==> src/rtl/vga_pkg.sv <==
// Shared VGA definitions: framebuffer grant encoding and default 640x480 geometry.
package vga_pkg;

  typedef enum logic [1:0] {
    GNT_NONE = 2'd0,
    GNT_SCAN = 2'd1,
    GNT_WR   = 2'd2
  } gnt_e;

  localparam int unsigned H_ACTIVE  = 640;
  localparam int unsigned V_ACTIVE  = 480;
  localparam int unsigned FB_WORDS  = H_ACTIVE * V_ACTIVE;
  localparam int unsigned FB_ADDR_W = $clog2(FB_WORDS);
  localparam int unsigned PIX_W     = 12;

endpackage

==> src/rtl/vga_rd_tag_pipe.sv <==
// Read-return delay line: tags each scan request and captures RAM data when it arrives.
module vga_rd_tag_pipe #(
  parameter int unsigned LAT    = 1,
  parameter int unsigned DATA_W = 12
) (
  input  logic              i_clk,
  input  logic              i_rst,
  input  logic              i_req,
  input  logic [DATA_W-1:0] i_rdata,
  output logic              o_rvalid,
  output logic [DATA_W-1:0] o_rdata
);

  // r_tag[k] is set in the cycle k after the command was issued; stage LAT meets mem_rdata.
  logic [LAT:0]        r_tag;
  logic                r_rvalid;
  logic [DATA_W-1:0]   r_rdata;

  always_ff @(posedge i_clk or posedge i_rst) begin
    if (i_rst) begin
      r_tag    <= '0;
      r_rvalid <= 1'b0;
      r_rdata  <= '0;
    end else begin
      r_tag    <= {r_tag[LAT-1:0], i_req};
      r_rvalid <= r_tag[LAT];
      if (r_tag[LAT]) begin
        r_rdata <= i_rdata;
      end
    end
  end

  assign o_rvalid = r_rvalid;
  assign o_rdata  = r_rdata;

endmodule

==> src/rtl/vga_fb_arbiter.sv <==
// Single-port framebuffer arbiter: scan-out reads always win, writes use valid/ready and
// may be restricted to vertical blanking; stalled write cycles are counted.
module vga_fb_arbiter
  import vga_pkg::*;
#(
  parameter int unsigned ADDR_W         = FB_ADDR_W,
  parameter int unsigned DATA_W         = PIX_W,
  parameter int unsigned MEM_LAT        = 1,
  parameter bit          WR_VBLANK_ONLY = 1'b0,
  parameter int unsigned CNT_W          = 16
) (
  input  logic              i_clk,
  input  logic              i_reset,
  input  logic              i_vblank,
  input  logic              i_scan_req,
  input  logic [ADDR_W-1:0] i_scan_addr,
  output logic              o_scan_rvalid,
  output logic [DATA_W-1:0] o_scan_rdata,
  input  logic              i_wr_valid,
  input  logic [ADDR_W-1:0] i_wr_addr,
  input  logic [DATA_W-1:0] i_wr_data,
  output logic              o_wr_ready,
  output logic              o_mem_en,
  output logic              o_mem_we,
  output logic [ADDR_W-1:0] o_mem_addr,
  output logic [DATA_W-1:0] o_mem_wdata,
  input  logic [DATA_W-1:0] i_mem_rdata,
  input  logic              i_stat_clr,
  output logic [CNT_W-1:0]  o_wr_stall_cnt
);

  gnt_e              w_gnt;
  logic              w_wr_window;
  logic              w_stall;
  logic              r_mem_en;
  logic              r_mem_we;
  logic [ADDR_W-1:0] r_mem_addr;
  logic [DATA_W-1:0] r_mem_wdata;
  logic [CNT_W-1:0]  r_stall_cnt;

  assign w_wr_window = !WR_VBLANK_ONLY || i_vblank;
  assign o_wr_ready  = !i_scan_req && w_wr_window;
  assign w_stall     = i_wr_valid && !o_wr_ready;

  always_comb begin
    if (i_scan_req) begin
      w_gnt = GNT_SCAN;
    end else if (i_wr_valid && w_wr_window) begin
      w_gnt = GNT_WR;
    end else begin
      w_gnt = GNT_NONE;
    end
  end

  // Idle cycles keep address/data so the RAM port only toggles en/we.
  always_ff @(posedge i_clk or posedge i_reset) begin
    if (i_reset) begin
      r_mem_en    <= 1'b0;
      r_mem_we    <= 1'b0;
      r_mem_addr  <= '0;
      r_mem_wdata <= '0;
    end else begin
      unique case (w_gnt)
        GNT_SCAN: begin
          r_mem_en   <= 1'b1;
          r_mem_we   <= 1'b0;
          r_mem_addr <= i_scan_addr;
        end
        GNT_WR: begin
          r_mem_en    <= 1'b1;
          r_mem_we    <= 1'b1;
          r_mem_addr  <= i_wr_addr;
          r_mem_wdata <= i_wr_data;
        end
        default: begin
          r_mem_en <= 1'b0;
          r_mem_we <= 1'b0;
        end
      endcase
    end
  end

  always_ff @(posedge i_clk or posedge i_reset) begin
    if (i_reset) begin
      r_stall_cnt <= '0;
    end else if (i_stat_clr) begin
      r_stall_cnt <= '0;
    end else if (w_stall && (r_stall_cnt != {CNT_W{1'b1}})) begin
      r_stall_cnt <= r_stall_cnt + CNT_W'(1);
    end
  end

  vga_rd_tag_pipe #(
    .LAT    (MEM_LAT),
    .DATA_W (DATA_W)
  ) u_tag_pipe (
    .i_clk    (i_clk),
    .i_rst    (i_reset),
    .i_req    (i_scan_req),
    .i_rdata  (i_mem_rdata),
    .o_rvalid (o_scan_rvalid),
    .o_rdata  (o_scan_rdata)
  );

  assign o_mem_en       = r_mem_en;
  assign o_mem_we       = r_mem_we;
  assign o_mem_addr     = r_mem_addr;
  assign o_mem_wdata    = r_mem_wdata;
  assign o_wr_stall_cnt = r_stall_cnt;

endmodule
==> config.mk <==
export PLATFORM = asap7
export DESIGN_NAME = vga_fb_arbiter
export DESIGN_NICKNAME = d
export VERILOG_FILES = /design/src/rtl/vga_pkg.sv /design/src/rtl/vga_rd_tag_pipe.sv /design/src/rtl/vga_fb_arbiter.sv
export SDC_FILE = /design/constraint.sdc
export NUM_CORES = 1
export LEC_CHECK = 0
export BUFFER_PORTS_ARGS = -buffer_cell BUFx4_ASAP7_75t_R
export CAP_MARGIN = 25
export CORE_ASPECT_RATIO = 1.1
export CORE_UTILIZATION = 35
export CORNER = WC
export DETAILED_ROUTE_END_ITERATION = 6
export HOLD_SLACK_MARGIN = 10.0
export PLACE_DENSITY = 0.69
export SYNTH_ARGS = -nofsm -noshare
export SYNTH_HDL_FRONTEND = slang
export SYNTH_SLANG_ARGS = --single-unit
==> constraint.sdc <==
# times in ps, capacitances in fF
create_clock -name i_clk -period 1335 [get_ports i_clk]
set_clock_uncertainty 10 [all_clocks]
set_input_delay 0 -clock i_clk [delete_from_list [all_inputs] [get_ports i_clk]]
set_output_delay 0 -clock i_clk [all_outputs]
set_load 3 [all_outputs]
Yosys cells after proc, flatten, opt, wreduce, memory -nomap -nowiden --
Index checks and enable logic that the tools add are counted.
Word-level totals: bits in registers 64, input port bits 68, logic and storage cells 25
Cells by class: add/subtract/negate cells 1, eq/ne operators 3, multiplexer cells 7, reductions and logical operators 6
Operators by type and width (number):
- one-hot mux 19 bit (2 select lines) | 1
- two-way mux 16 bit | 2
- adder 16 x 1 -> 16 bit, second input constant | 1
- != test 16 bit, second input constant | 1
- two-way mux 2 bit | 2
- nonzero test 2 bit | 2
- equality test 2 x 1 -> 1 bit, second input constant | 1
- equality test 2 bit, second input constant | 1
- logical AND 1 bit | 2
- two-way mux 1 bit | 2
- OR reduction 2 bit | 1
- logical NOT 1 bit | 1

Depth between registers and ports, before layout --
Gate-level depths: netlist (run 1).
word-level depth 5, gate-level depth with buffers 7

By module --
A second synthesis (run 1) with hierarchy kept.
Second synthesis, totals: cells, all modules 358, area, all modules 49.382 µm²
By module, submodules not included:
- vga_fb_arbiter | times used 1, cells each 299, area each 40.153 µm², sequential area each 18.575 µm²
- vga_rd_tag_pipe | times used 1, cells each 59, area each 9.229 µm², sequential area each 5.686 µm²

Worst setup path after synthesis (run 1) --
Ideal clock, no wire load.
path kind register to register, from register r_stall_cnt[5], in the netlist o_wr_stall_cnt[5], to register r_stall_cnt[3], in the netlist o_wr_stall_cnt[3], setup time 35.1 ps, data arrival time 403.9 ps, required time 1289.9 ps, path slack 886.0 ps, stages on the path, launching flop included 8, clock period less this slack 449.0 ps, path through DFFASRHQNx1 -> OR4x1 -> BUFx6f -> OR4x1 -> BUFx6f -> BUFx12f -> NAND2x2 -> AND3x2
Between the ends: word-level cells in the longest chain between the ends 3
Ends and longest elaborated chain:
- start: declaration | line vga_fb_arbiter.sv:39 | logic [CNT_W-1:0] r_stall_cnt;
- start signal: assignment | line vga_fb_arbiter.sv:89 | r_stall_cnt <= r_stall_cnt + CNT_W'(1);
- != test 16 bit | line vga_fb_arbiter.sv:88 | end else if (w_stall && (r_stall_cnt != {CNT_W{1'b1}})) begin
- logical AND 1 bit | line vga_fb_arbiter.sv:88
- nonzero test 2 bit (no line)
Every way passes these cells. A chain may end at the register's enable or synchronous reset.

Worst setup path after layout (run 1) --
from register r_stall_cnt[9], in the netlist o_wr_stall_cnt[9], to register r_stall_cnt[13], in the netlist o_wr_stall_cnt[13]
Between the ends: word-level cells in the longest chain between the ends 3, elaborated cells between the ends (all ways) 6, those cells by class add/sub (1); eq/ne (1); mux (2); reduce/logical (2)
Ends and longest elaborated chain (line):
- adder 16 x 1 -> 16 bit / != test 16 bit (equally long branches) | vga_fb_arbiter.sv:89, vga_fb_arbiter.sv:88
- two-way mux 16 bit / logical AND 1 bit (equally long branches) | vga_fb_arbiter.sv:88
- two-way mux 16 bit / nonzero test 2 bit (equally long branches)
Parallel ways exist; a longest one is shown, timed or not. The select of a mux whose other input is x is not followed.

==> results.md, run 1 <==
- Status: finished clean
- CTS Sinks: 64
- Synthesized instance count: 352
- IO Pins: 131
- Die Y: 14.4 um
- Starting Density: 35.8%
- Worst r2r src: o_wr_stall_cnt[9]$_DFFE_PP0P_
- Area leader, netlist: DFFASRHQNx1
- GRT Total Usage: 8.04%
- Switch share: 28.6%
- Hold Crit Class: in2reg
- Drt drc: 0
- Post-synth top area share: 49.9%
- Vias in the first global route: 4419
- Via count: 4406
- Synth Area per Inst: 0.138 sq um
- Crit path DAT: 591 ps
- Routability congestion estimate: 0.538
- Synth Warn #: 1
- Logic gate share of total power: 31.7%
- Max Cap Viol: 0
- Netlist cell types: 26
- Synth Flop Type: DFFASRHQNx1
- CP endpoint kind: flip-flop
- RSZ-0062 raised after global routing: false
- Seq pwr share: 35.6%
- Mapped cell area: 48.6 sq um
- Setup TNS: 0 ps
- # diodes: 0
- Crit path kind: reg2reg
- Filler cells: 751
- Area contributors post-synth: DFFASRHQNx1 (50%), OA21x2 (6.5%), INVx1 (6.2%)
- CTS buffer count: 9
- Worst setup startpoint: o_wr_stall_cnt[9]$_DFFE_PP0P_
- Worst-skew pair later-pin latency: 89 ps
- Std-Cell Rows: 45
- Fin cells: 773
- Crit-path max FO: 17
- Max-slew violations: 0
- Top cells by count, synth: INVx1 (69), DFFASRHQNx1 (64), AND2x2 (33), AO21x1 (33), OA21x2 (31)
- Total grt overflow: 0
- WL/cell: 1.63 um
- Maximum vdd drop: 0.808 mV
- Sequential Area: 24.3 sq um
- Pint: 77.9 uW
- Hold path startpoint: i_mem_rdata[1]
- CTS clk-pin slew, worst paths: 31 ps
- Largest net degree at the start of global routing: 54
- P&R area growth vs syn: 59.9%
- Clock tree from TritonCTS: built
- P_sw: 31.5 uW
- Placed insts: 614
- Drt pass-1 iters: 2
- FMAX: 1.84 GHz
- Die area: 190 sq um
- Port bufs: 129
- Die Span X: 13.2 um
- Total wire length: 1260 um
- Clock tree root driver cell: BUFx4
- Static leakage: 0.846 uW
- WP data required: 1383 ps
- FFs w/ async S/R, synth: 100%
- Share of cells above drive strength 1: 54.3%
- Post-DP HPWL: 812 um
- Starting DRT DRC Count: 103
- Final hold violations: 0
- Clock Tree Buf Depth: 2
- Slew at the pin closest to its max-slew limit: 234 ps
- P per Cell Area: 1420 nW/um^2
- Multi-input combinational cell area: 19.4 sq um
- Count leader, synth: INVx1
- Slew margin rel.: 26.9%
- Final setup violation count: 0
- Final period util: 40.7%
- Fin crit period: 543 ps
- Global-route wire length before repair: 2010 um
- H-tree levels: 3
- Worst Setup Start Kind: flip-flop
- Clk network pwr share: 32.7%
- Post-CTS setup buffer count: 0
- # nets final: 747
- Vias per cell: 5.70
- Sequential cell area fraction in the yosys report: 49.9%
- Flops & latches, synth: 64
- Detail Route Antenna Nets: 0
- Core area: 136 sq um
-- metrics by stage --
step / hold WS [ps] / power [uW] / setup slack, ps / area, sq um / utilization (%)
after CTS: -57.8 / 110 / 795 / 76.5 / 56.4
after global routing: 12.0 / 114 / 777 / 77.8 / 57.3
after global placement: 25.3 / 67.5 / 808 / 65.4 / 48.1
after detailed placement: 28.1 / 67.7 / 799 / 65.4 / 48.1
final: 18.5 / 110 / 792 / 77.8 / 57.3
after floorplan: -28.9 / 56.5 / 886 / 51.4 / -
-- cells by family (layout without fill, tap and decap cells) --
group,after synthesis,after routing,share of synthesized area (%)
flip-flops,64,64,49.9
AO/OA/AOI/OAI,75,75,16.2
AND/OR/NAND/NOR,122,122,23.6
buffers and inverters,90,358,10.2
other,1,64,0.0899
-- worst paths after layout --
path                                                      to  slack, ps  depth (start not counted)
min reg2reg                    u_tag_pipe.r_tag[1]$_DFF_PP0_         55                          1
max in group asynchronous         o_mem_wdata[4]$_DFFE_PP0P_       1138                          7
min                        u_tag_pipe.o_rdata[1]$_DFFE_PP0P_         19                          5
max                           o_wr_stall_cnt[13]$_DFFE_PP0P_        792                          4
min in group asynchronous        o_mem_wdata[10]$_DFFE_PP0P_         28                          6
max reg2reg                   o_wr_stall_cnt[13]$_DFFE_PP0P_        792                          4
-- critical path, stage by stage, from the launching register on --
cell,delay [ps]
DFFASRHQNx1,128
OR4x1,115
OR4x1,151
AND5x1,83
NOR3x1,22
-- power groups by stage --
stage,logic [uW],registers [uW],clock network (uW)
final,34.9,39.3,36.0
after global routing,36.5,39.5,37.7
after CTS,34.0,39.3,36.3
after detailed placement,27.6,40.1,0
after global placement,27.4,40.1,0
after floorplan,16.5,40.0,0
-- timing repair --
| item | 4_1_cts | 5_1_grt |
|---|---|---|
| endpoints found under the hold margin | 97 | 42 |
| hold buffers | 127 | 17 |
| resized for setup | 0 | 0 |
-- registers in the layout, summed over array words and instances (netlist names) --
signal               cells
o_mem_we                 1
o_mem_addr              19
u_tag_pipe.o_rvalid      1
o_mem_en                 1
o_mem_wdata             12
u_tag_pipe.r_tag         2
u_tag_pipe.o_rdata      12
o_wr_stall_cnt          16
-- cell type report --
class                           count  area share (%)
Sequential cell                    64            31.2
Clock buffer                       14            2.38
Timing Repair Buffer              274            30.5
Multi-Input combinational cell    197            24.9
Tie cell                           64            3.60
Clock inverter                      1          0.0937
Tap cell                           90            3.37
Inverter                           69            3.94
-- cell usage in the layout (no fill, tap or decap), types with 24 or more instances in the layout --
cell	synthesis	routed
BUFx2	17	145
BUFx4	0	138
INVx1	69	67
DFFASRHQNx1	64	64
TIEHIx1	1	64
AND2x2	33	33
AO21x1	33	33
OA21x2	31	31
NOR2x1	25	25
OR3x1	24	24
-- layer usage --
metal | global-route usage (%) | wire length (um) | part of all wire, % | up-vias
M5 | 3.46 | 66 | 5.2 | 0
M6 | 0 | 0 | 0 | 0
M7 | 0 | 0 | 0 | -
M3 | 16.9 | 639 | 51 | 267
M4 | 2.76 | 112 | 8.9 | 76
M1 | - | - | - | 1712
M2 | 16.1 | 441 | 35 | 2351
Note: power is estimated with default switching activity, not from simulation.
==> run 2: changes to the inputs <==
Settings changed: ABC_AREA set to 1.
Clock period 1335 ps to 540 ps, I/O delays scaled along.
==> run 2 against run 1 <==
Against the previous run:
- clock-buffer cell count decreased by 3
- worst hold slack got worse by 3.0 ps
- via count decreased by 1.0%
- global-route usage increased by 0.13 points
- first-iteration DRC count decreased by 11%
- setup slack got worse by 710 ps
- register-to-register slack got worse by 710 ps
- flip-flop and latch count unchanged
- sequential share of layout area decreased by 1.0 points
- non-clock buffer count increased by 32
- final area increased by 3.3%
- critical path type unchanged
- largest power group unchanged
==> results.md, run 2 <==
- Count leader, synth: INVx1
- P_sw: 85.2 uW (+170%)
- Crit path DAT: 513 ps (-78 ps)
- WL/cell: 1.56 um (-4.4%)
- Routability congestion estimate: 0.547 (+1.7%)
- Detail Route Antenna Nets: 0 (unchanged)
- Most frequent cells in the layout: BUFx2 (175), BUFx4 (138), INVx1 (75)
- CP endpoint kind: flip-flop
- Flops & latches, synth: 64 (unchanged)
- Max Cap Viol: 0 (unchanged)
- Area leader, netlist: DFFASRHQNx1
- Worst Setup Start Kind: flip-flop
- Slew margin rel.: 18.3% (-8.6 points)
- WP data required: 592 ps (-790 ps)
- Via count: 4361 (-1.0%)
- Post-synth top area share: 50.2% (+0.27 points)
- Maximum vdd drop: 2.19 mV (+170%)
- Clock tree from TritonCTS: built
- FMAX: 2.17 GHz (+18%)
- Pre-CTS WS: 81.6 ps (-718 ps)
- Core area: 136 sq um (unchanged)
- Worst Hold Depth: 5 (unchanged)
- # diodes: 0 (unchanged)
- Final setup violation count: 0 (unchanged)
- Synth Warn #: 1 (unchanged)
- Fin crit period: 461 ps (-82.3 ps)
- Status: finished clean
- Logic gate share of total power: 32.6% (+0.9 points)
- CTS clk-pin slew, worst paths: 37 ps (+6 ps)
- Max-slew violations: 0 (unchanged)
- Pint: 178 uW (+130%)
- Max FFs per register: 19 (unchanged)
- CTS buffer count: 9 (unchanged)
- Final period util: 85.3% (+45 points)
- Global-route wire length before repair: 2000 um (-0.30%)
- Crit-path max FO: 20 (+3)
- Sequential Area: 24.3 sq um (unchanged)
- Die area: 189 sq um (-0.46%)
- Mapped cell area: 48.4 sq um (-0.54%)
- Slew at the pin closest to its max-slew limit: 262 ps (+27.6 ps)
- Vias per cell: 5.39 (-5.4%)
- Total grt overflow: 0 (unchanged)
- GRT Total Usage: 8.16% (+0.13 points)
- Clock tree root driver cell: BUFx4
- Std-Cell Rows: 45 (unchanged)
- Largest net degree at the start of global routing: 56 (+3.7%)
- FFs w/ async S/R, synth: 100% (unchanged)
- Final setup margin: 79.4 ps (-713 ps)
- P&R area growth vs syn: 66.1%
- IO Pins: 131 (unchanged)
- Post-DP HPWL: 811 um (-0.15%)
- Starting Density: 35.6% (-0.19 points)
- R2R cell count: 9 (+5)
- Filler cells: 679 (-9.6%)
- Sequential cell area fraction in the yosys report: 50.2% (+0.27 points)
- Synthesized instance count: 348 (-1.1%)
- Worst r2r src: o_wr_stall_cnt[1]$_DFFE_PP0P_
- Multi-input combinational cell area: 19.3 sq um (-0.23%)
- Area contributors post-synth: DFFASRHQNx1 (50%), AO21x1 (8.9%), NOR2x1 (8.5%)
- Synth Flop Type: DFFASRHQNx1
- Seq pwr share: 36.2% (+0.6 points)
- Total wire length: 1260 um (unchanged)
- Clock Tree Buf Depth: 2 (unchanged)
- Clk network pwr share: 31.2% (-1.5 points)
- Worst setup startpoint: o_wr_stall_cnt[1]$_DFFE_PP0P_
- # nets final: 782 (+4.7%)
- Starting DRT DRC Count: 92 (-11%)
- H-tree levels: 3 (unchanged)
- Die Span X: 13.2 um (-0.23%)
- Top cells by count, synth: INVx1 (76), DFFASRHQNx1 (64), AO21x1 (49)
- Share of cells above drive strength 1: 47.4% (-6.9 points)
- Final hold violations: 0 (unchanged)
- Die Y: 14.3 um (-0.23%)
- Hold path startpoint: i_mem_rdata[3]
- Setup TNS: 0 ps (unchanged)
- Hold Crit Class: in2reg
- Most common cell after layout, fill and taps aside: BUFx2
- RSZ-0062 raised after global routing: false
- Vias in the first global route: 4320 (-2.2%)
- Drt pass-1 iters: 3 (+1)
- Worst-skew pair later-pin latency: 90 ps (+2 ps)
- Crit path kind: reg2reg
- Static leakage: 0.868 uW (+2.6%)
- Drt drc: 0 (unchanged)
- Switch share: 32.2% (+3.7 points)
- Synth Area per Inst: 0.139 sq um (+0.60%)
- Netlist cell types: 22 (-15%)
- Port bufs: 129 (unchanged)
- CTS Sinks: 64 (unchanged)
- P per Cell Area: 3290 nW/um^2 (+130%)
[run 2: cell count changes after synthesis, moves of 6 or more]
cell     previous run  this run
AND3x1              8         1
BUFx2              17        11
NOR2x1             25        47
INVx1              69        76
AO21x1             33        49
OR3x1              24         2
AND2x2             33         4
OR4x1               6         0
OA21x2             31         0
AO22x1              0        19
OAI21x1             1        15
NAND2x1             6        31
[run 2: final timing paths]
check / end / slack (ps)
setup / recovery: o_wr_stall_cnt[11]$_DFFE_PP0P_ / 79
hold / removal: u_tag_pipe.o_rdata[3]$_DFFE_PP0P_ / 15
setup reg to reg: o_wr_stall_cnt[11]$_DFFE_PP0P_ / 79
hold reg to reg: u_tag_pipe.r_tag[1]$_DFF_PP0_ / 59
max in group asynchronous: o_mem_wdata[7]$_DFFE_PP0P_ / 346
min in group asynchronous: o_wr_stall_cnt[12]$_DFFE_PP0P_ / 24
[run 2: worst max-delay path, stage by stage, from the launching register on]
cell and delay, ps:
DFFASRHQNx1 116, NOR2x2 38, NAND2x2 37, NOR2x2 41
NAND2x2 30, AOI21x1 19, BUFx6f 45, INVx1 48
NAND2x1 23, NAND2x1 18
[run 2: per-stage QoR]
step | util [%] | power, uW | instance area, sq um | hold WS (ps) | std cells
after floorplan | - | 134 | 51.1 | -28.9 | 411
after global placement | 48.6 | 162 | 66.0 | 36.8 | 621
after detailed placement | 48.6 | 163 | 66.0 | 36.7 | 621
after CTS | 56.8 | 261 | 77.2 | -60.7 | 765
after global routing | 59.2 | 275 | 80.4 | 10.1 | 809
final | 59.2 | 265 | 80.4 | 15.5 | 809
[run 2: area by class of cell]
class | count | area share, %
multi-input combinational | 192 | 24.1
timing repair buffer | 306 | 32.5
clock inverter | 5 | 0.562
tie | 64 | 3.48
inverter | 77 | 4.25
tap | 90 | 3.27
sequential | 64 | 30.2
clock buffer | 11 | 1.65
[run 2: power groups by stage]
stage               Clock [uW]  Sequential [uW]  Combinational (uW)
floorplan                    0             97.5                36.7
global placement             0             97.8                64.2
detailed placement           0             98.0                64.6
CTS                       84.5             95.8                80.6
global route              87.9             96.3                90.4
finish                    82.5             95.9                86.1
[run 2: timing repair]
item                      in CTS  in global routing
gates resized for setup        0                  0
setup buffers                  0                  0
hold buffers                 128                 44
hold endpoints to repair     112                 83
[run 2: cell families after synthesis]
logic type	count (synthesis)	share of synthesized area, %
AO/OA/AOI/OAI	94	20.5
XOR/XNOR	3	0.995
buffers and inverters	91	9.80
flip-flops	64	50.2
other	1	0.0904
AND/OR/NAND/NOR	95	18.4
[run 2: metal layers]
layer	wire, um	track usage, %	vias to the layer above
M7	0	0	-
M6	0	0	0
M5	77	3.76	0
M4	108	2.51	87
M3	628	16.7	265
M2	445	16.9	2266
M1	-	-	1743
==> run 3: changes to the inputs <==
Settings changed: PLACE_DENSITY 0.69 to 0.63.
==> run 3 against run 2 <==
Against the previous run:
- sequential power about the same
- highest routed layer unchanged
- power increased by 0.49%
- setup slack better by 20 ps
- critical path depth shrank 1
- via count grew 0.37%
- critical endpoint is now o_wr_stall_cnt[10]$_DFFE_PP0P_
- fmax up 4.5%
==> results.md, run 3 (synthesized netlist as in run 2, its figures left out) <==
- Vias in the first global route: 4220 (-2.3%)
- Starting Density: 35.6% (unchanged)
- Slew margin rel.: 22.9% (+4.7 points)
- Static leakage: 0.861 uW (-0.76%)
- Detail Route Antenna Nets: 0 (unchanged)
- GRT Total Usage: 7.93% (-0.24 points)
- Routability congestion estimate: 0.546 (-0.16%)
- Most common cell after layout, fill and taps aside: BUFx2
- Fin crit period: 441 ps (-19.7 ps)
- Largest net degree at the start of global routing: 54 (-3.6%)
- WP data required: 586 ps (-7 ps)
- M2 GRT Util: 17.2% (+0.33 points)
- P per Cell Area: 3330 nW/um^2 (+1.1%)
- CP endpoint kind: flip-flop
- IO Pins: 131 (unchanged)
- Core area: 136 sq um (unchanged)
- Crit-path max FO: 13 (-35%)
- Worst Setup Start Kind: flip-flop
- Most frequent cells in the layout: BUFx2 (172), BUFx4 (138), INVx1 (75)
- Total power draw: 266 uW (+0.49%)
- Clock Tree Buf Depth: 2 (unchanged)
- M3 Use GR: 15.8% (-0.99 points)
- Via count: 4377 (+0.37%)
- Vias per cell: 5.45 (+1.1%)
- Sequential Area: 24.3 sq um (unchanged)
- Max FFs per register: 19 (unchanged)
- Post-DP HPWL: 828 um (+2.1%)
- Share of cells above drive strength 1: 47.0% (-0.44 points)
- Total wire length: 1230 um (-2.3%)
- Port bufs: 129 (unchanged)
- Final hold violations: 0 (unchanged)
- Crit path DAT: 487 ps (-26 ps)
- Global-route wire length before repair: 1960 um (-2.3%)
- Final period util: 81.6% (-3.7 points)
- Crit path kind: reg2reg
- Slowest CP cell: DFFASRHQNx1
- Crit-path cells: NOR2x2, NAND2x2, NOR2x2, NAND2x2, AOI21x1, BUFx2, NAND2x1, OAI21x1
- Maximum vdd drop: 1.82 mV (-17%)
- Slew at the pin closest to its max-slew limit: 247 ps (-14.9 ps)
- FMAX: 2.27 GHz (+4.5%)
- Worst path bufs/invs: 1 (-1)
- Post-CTS setup buffer count: 0 (unchanged)
- # diodes: 0 (unchanged)
- CTS clk-pin slew, worst paths: 33 ps (-4 ps)
- CTS buffer count: 9 (unchanged)
- Status: finished clean
- Final setup margin: 99.2 ps (+19.7 ps)
- Die Span X: 13.2 um (unchanged)
- WL/cell: 1.53 um (-1.6%)
- Worst path top cell family by delay: simple AND/OR/NAND/NOR gates
- P&R area growth vs syn: 65.2%
- Pre-CTS WS: 97.4 ps (+15.8 ps)
- H-tree levels: 3 (unchanged)
- CTS Sinks: 64 (unchanged)
- M4 Use GR: 2.06% (-0.46 points)
- Std-Cell Rows: 45 (unchanged)
- Starting DRT DRC Count: 87 (-5.4%)
- Max-slew violations: 0 (unchanged)
- Setup TNS: 0 ps (unchanged)
- Hold Crit Class: in2reg
- Multi-input combinational cell area: 19.3 sq um (unchanged)
- Max incr delay on CP: 119 ps (+3 ps)
- Drt pass-1 iters: 2 (-1)
- Clock tree from TritonCTS: built
- Total grt overflow: 0 (unchanged)
- Max Cap Viol: 0 (unchanged)
- Die area: 189 sq um (unchanged)
- # nets final: 776 (-0.77%)
- GRT Max-Usage Layer: M2
- Drt drc: 0 (unchanged)
- Worst-skew pair later-pin latency: 89 ps (about the same)
- RSZ-0062 raised after global routing: false
- Clock tree root driver cell: BUFx4
- Filler cells: 718 (+5.7%)
- Die Y: 14.3 um (unchanged)
- Final setup violation count: 0 (unchanged)
==> run 3: cell types whose count changed in the layout (fill, tap and decap cells not counted) <==
cell	before	now
INVx6	1	0
INVx3	3	2
INVx4	1	2
BUFx2	175	172
BUFx10	2	3
BUFx3	1	0
INVx5	1	0
BUFx6f	1	0
==> run 3: per-layer routing <==
layer  wire, um  share of wire [%]
M2          473                 38
M3          596                 48
M4           93                7.6
M5           68                5.5
M6            0                  0
M7            0                  0
==> run 3: power by group <==
group | internal [uW] | total, uW | switching (uW)
sequential | 90.7 | 95.8 | 4.93
clock | 45.0 | 85.1 | 40.1
combinational | 47.4 | 84.9 | 36.8
total | 183 | 266 | 81.8
==> run 3: path summary, 6_finish.rpt <==
check	endpoint	slack, ps	depth (start not counted)	startpoint
worst max-delay path	o_wr_stall_cnt[10]$_DFFE_PP0P_	99	8	o_wr_stall_cnt[1]$_DFFE_PP0P_
worst min-delay path	u_tag_pipe.o_rdata[5]$_DFFE_PP0P_	16	5	i_mem_rdata[5]
worst max register to register	o_wr_stall_cnt[10]$_DFFE_PP0P_	99	8	o_wr_stall_cnt[1]$_DFFE_PP0P_
worst min register to register	u_tag_pipe.r_tag[1]$_DFF_PP0_	56	1	u_tag_pipe.r_tag[0]$_DFF_PP0_
max in group asynchronous	o_mem_addr[14]$_DFFE_PP0P_	344	5	i_reset
min in group asynchronous	o_wr_stall_cnt[3]$_DFFE_PP0P_	20	4	i_reset
==> run 3: repair_timing <==
action                                 4_1_cts  5_1_grt
resized for setup                            0        0
hold buffers                               131       33
endpoints found under the hold margin      109       77
==> run 3: final cells by class <==
class / instances / share of cell area [%]
Clock buffer: 13 / 2.01
Tap cell: 90 / 3.28
Inverter: 77 / 4.27
Tie cell: 64 / 3.50
Clock inverter: 3 / 0.310
Multi-Input combinational cell: 192 / 24.2
Timing Repair Buffer: 300 / 32.1
Sequential cell: 64 / 30.4
==> run 3: stage by stage <==
step | cells | hold WS (ps) | util [%] | area, sq um
after floorplan | 411 | -28.9 | - | 51.1
after global placement | 623 | 37.0 | 48.7 | 66.1
after detailed placement | 623 | 37.4 | 48.7 | 66.1
after CTS | 770 | -59.4 | 57.1 | 77.5
after global routing | 803 | 11.7 | 58.8 | 79.9
final | 803 | 16.0 | 58.8 | 79.9
==> run 3: worst register-to-register path, stage delays in order, from the launching register on <==
cell and delay, ps:
DFFASRHQNx1 119, NOR2x2 35, NAND2x2 28, NOR2x2 40, NAND2x2 22, AOI21x1 27
BUFx2 78, NAND2x1 32, OAI21x1 16
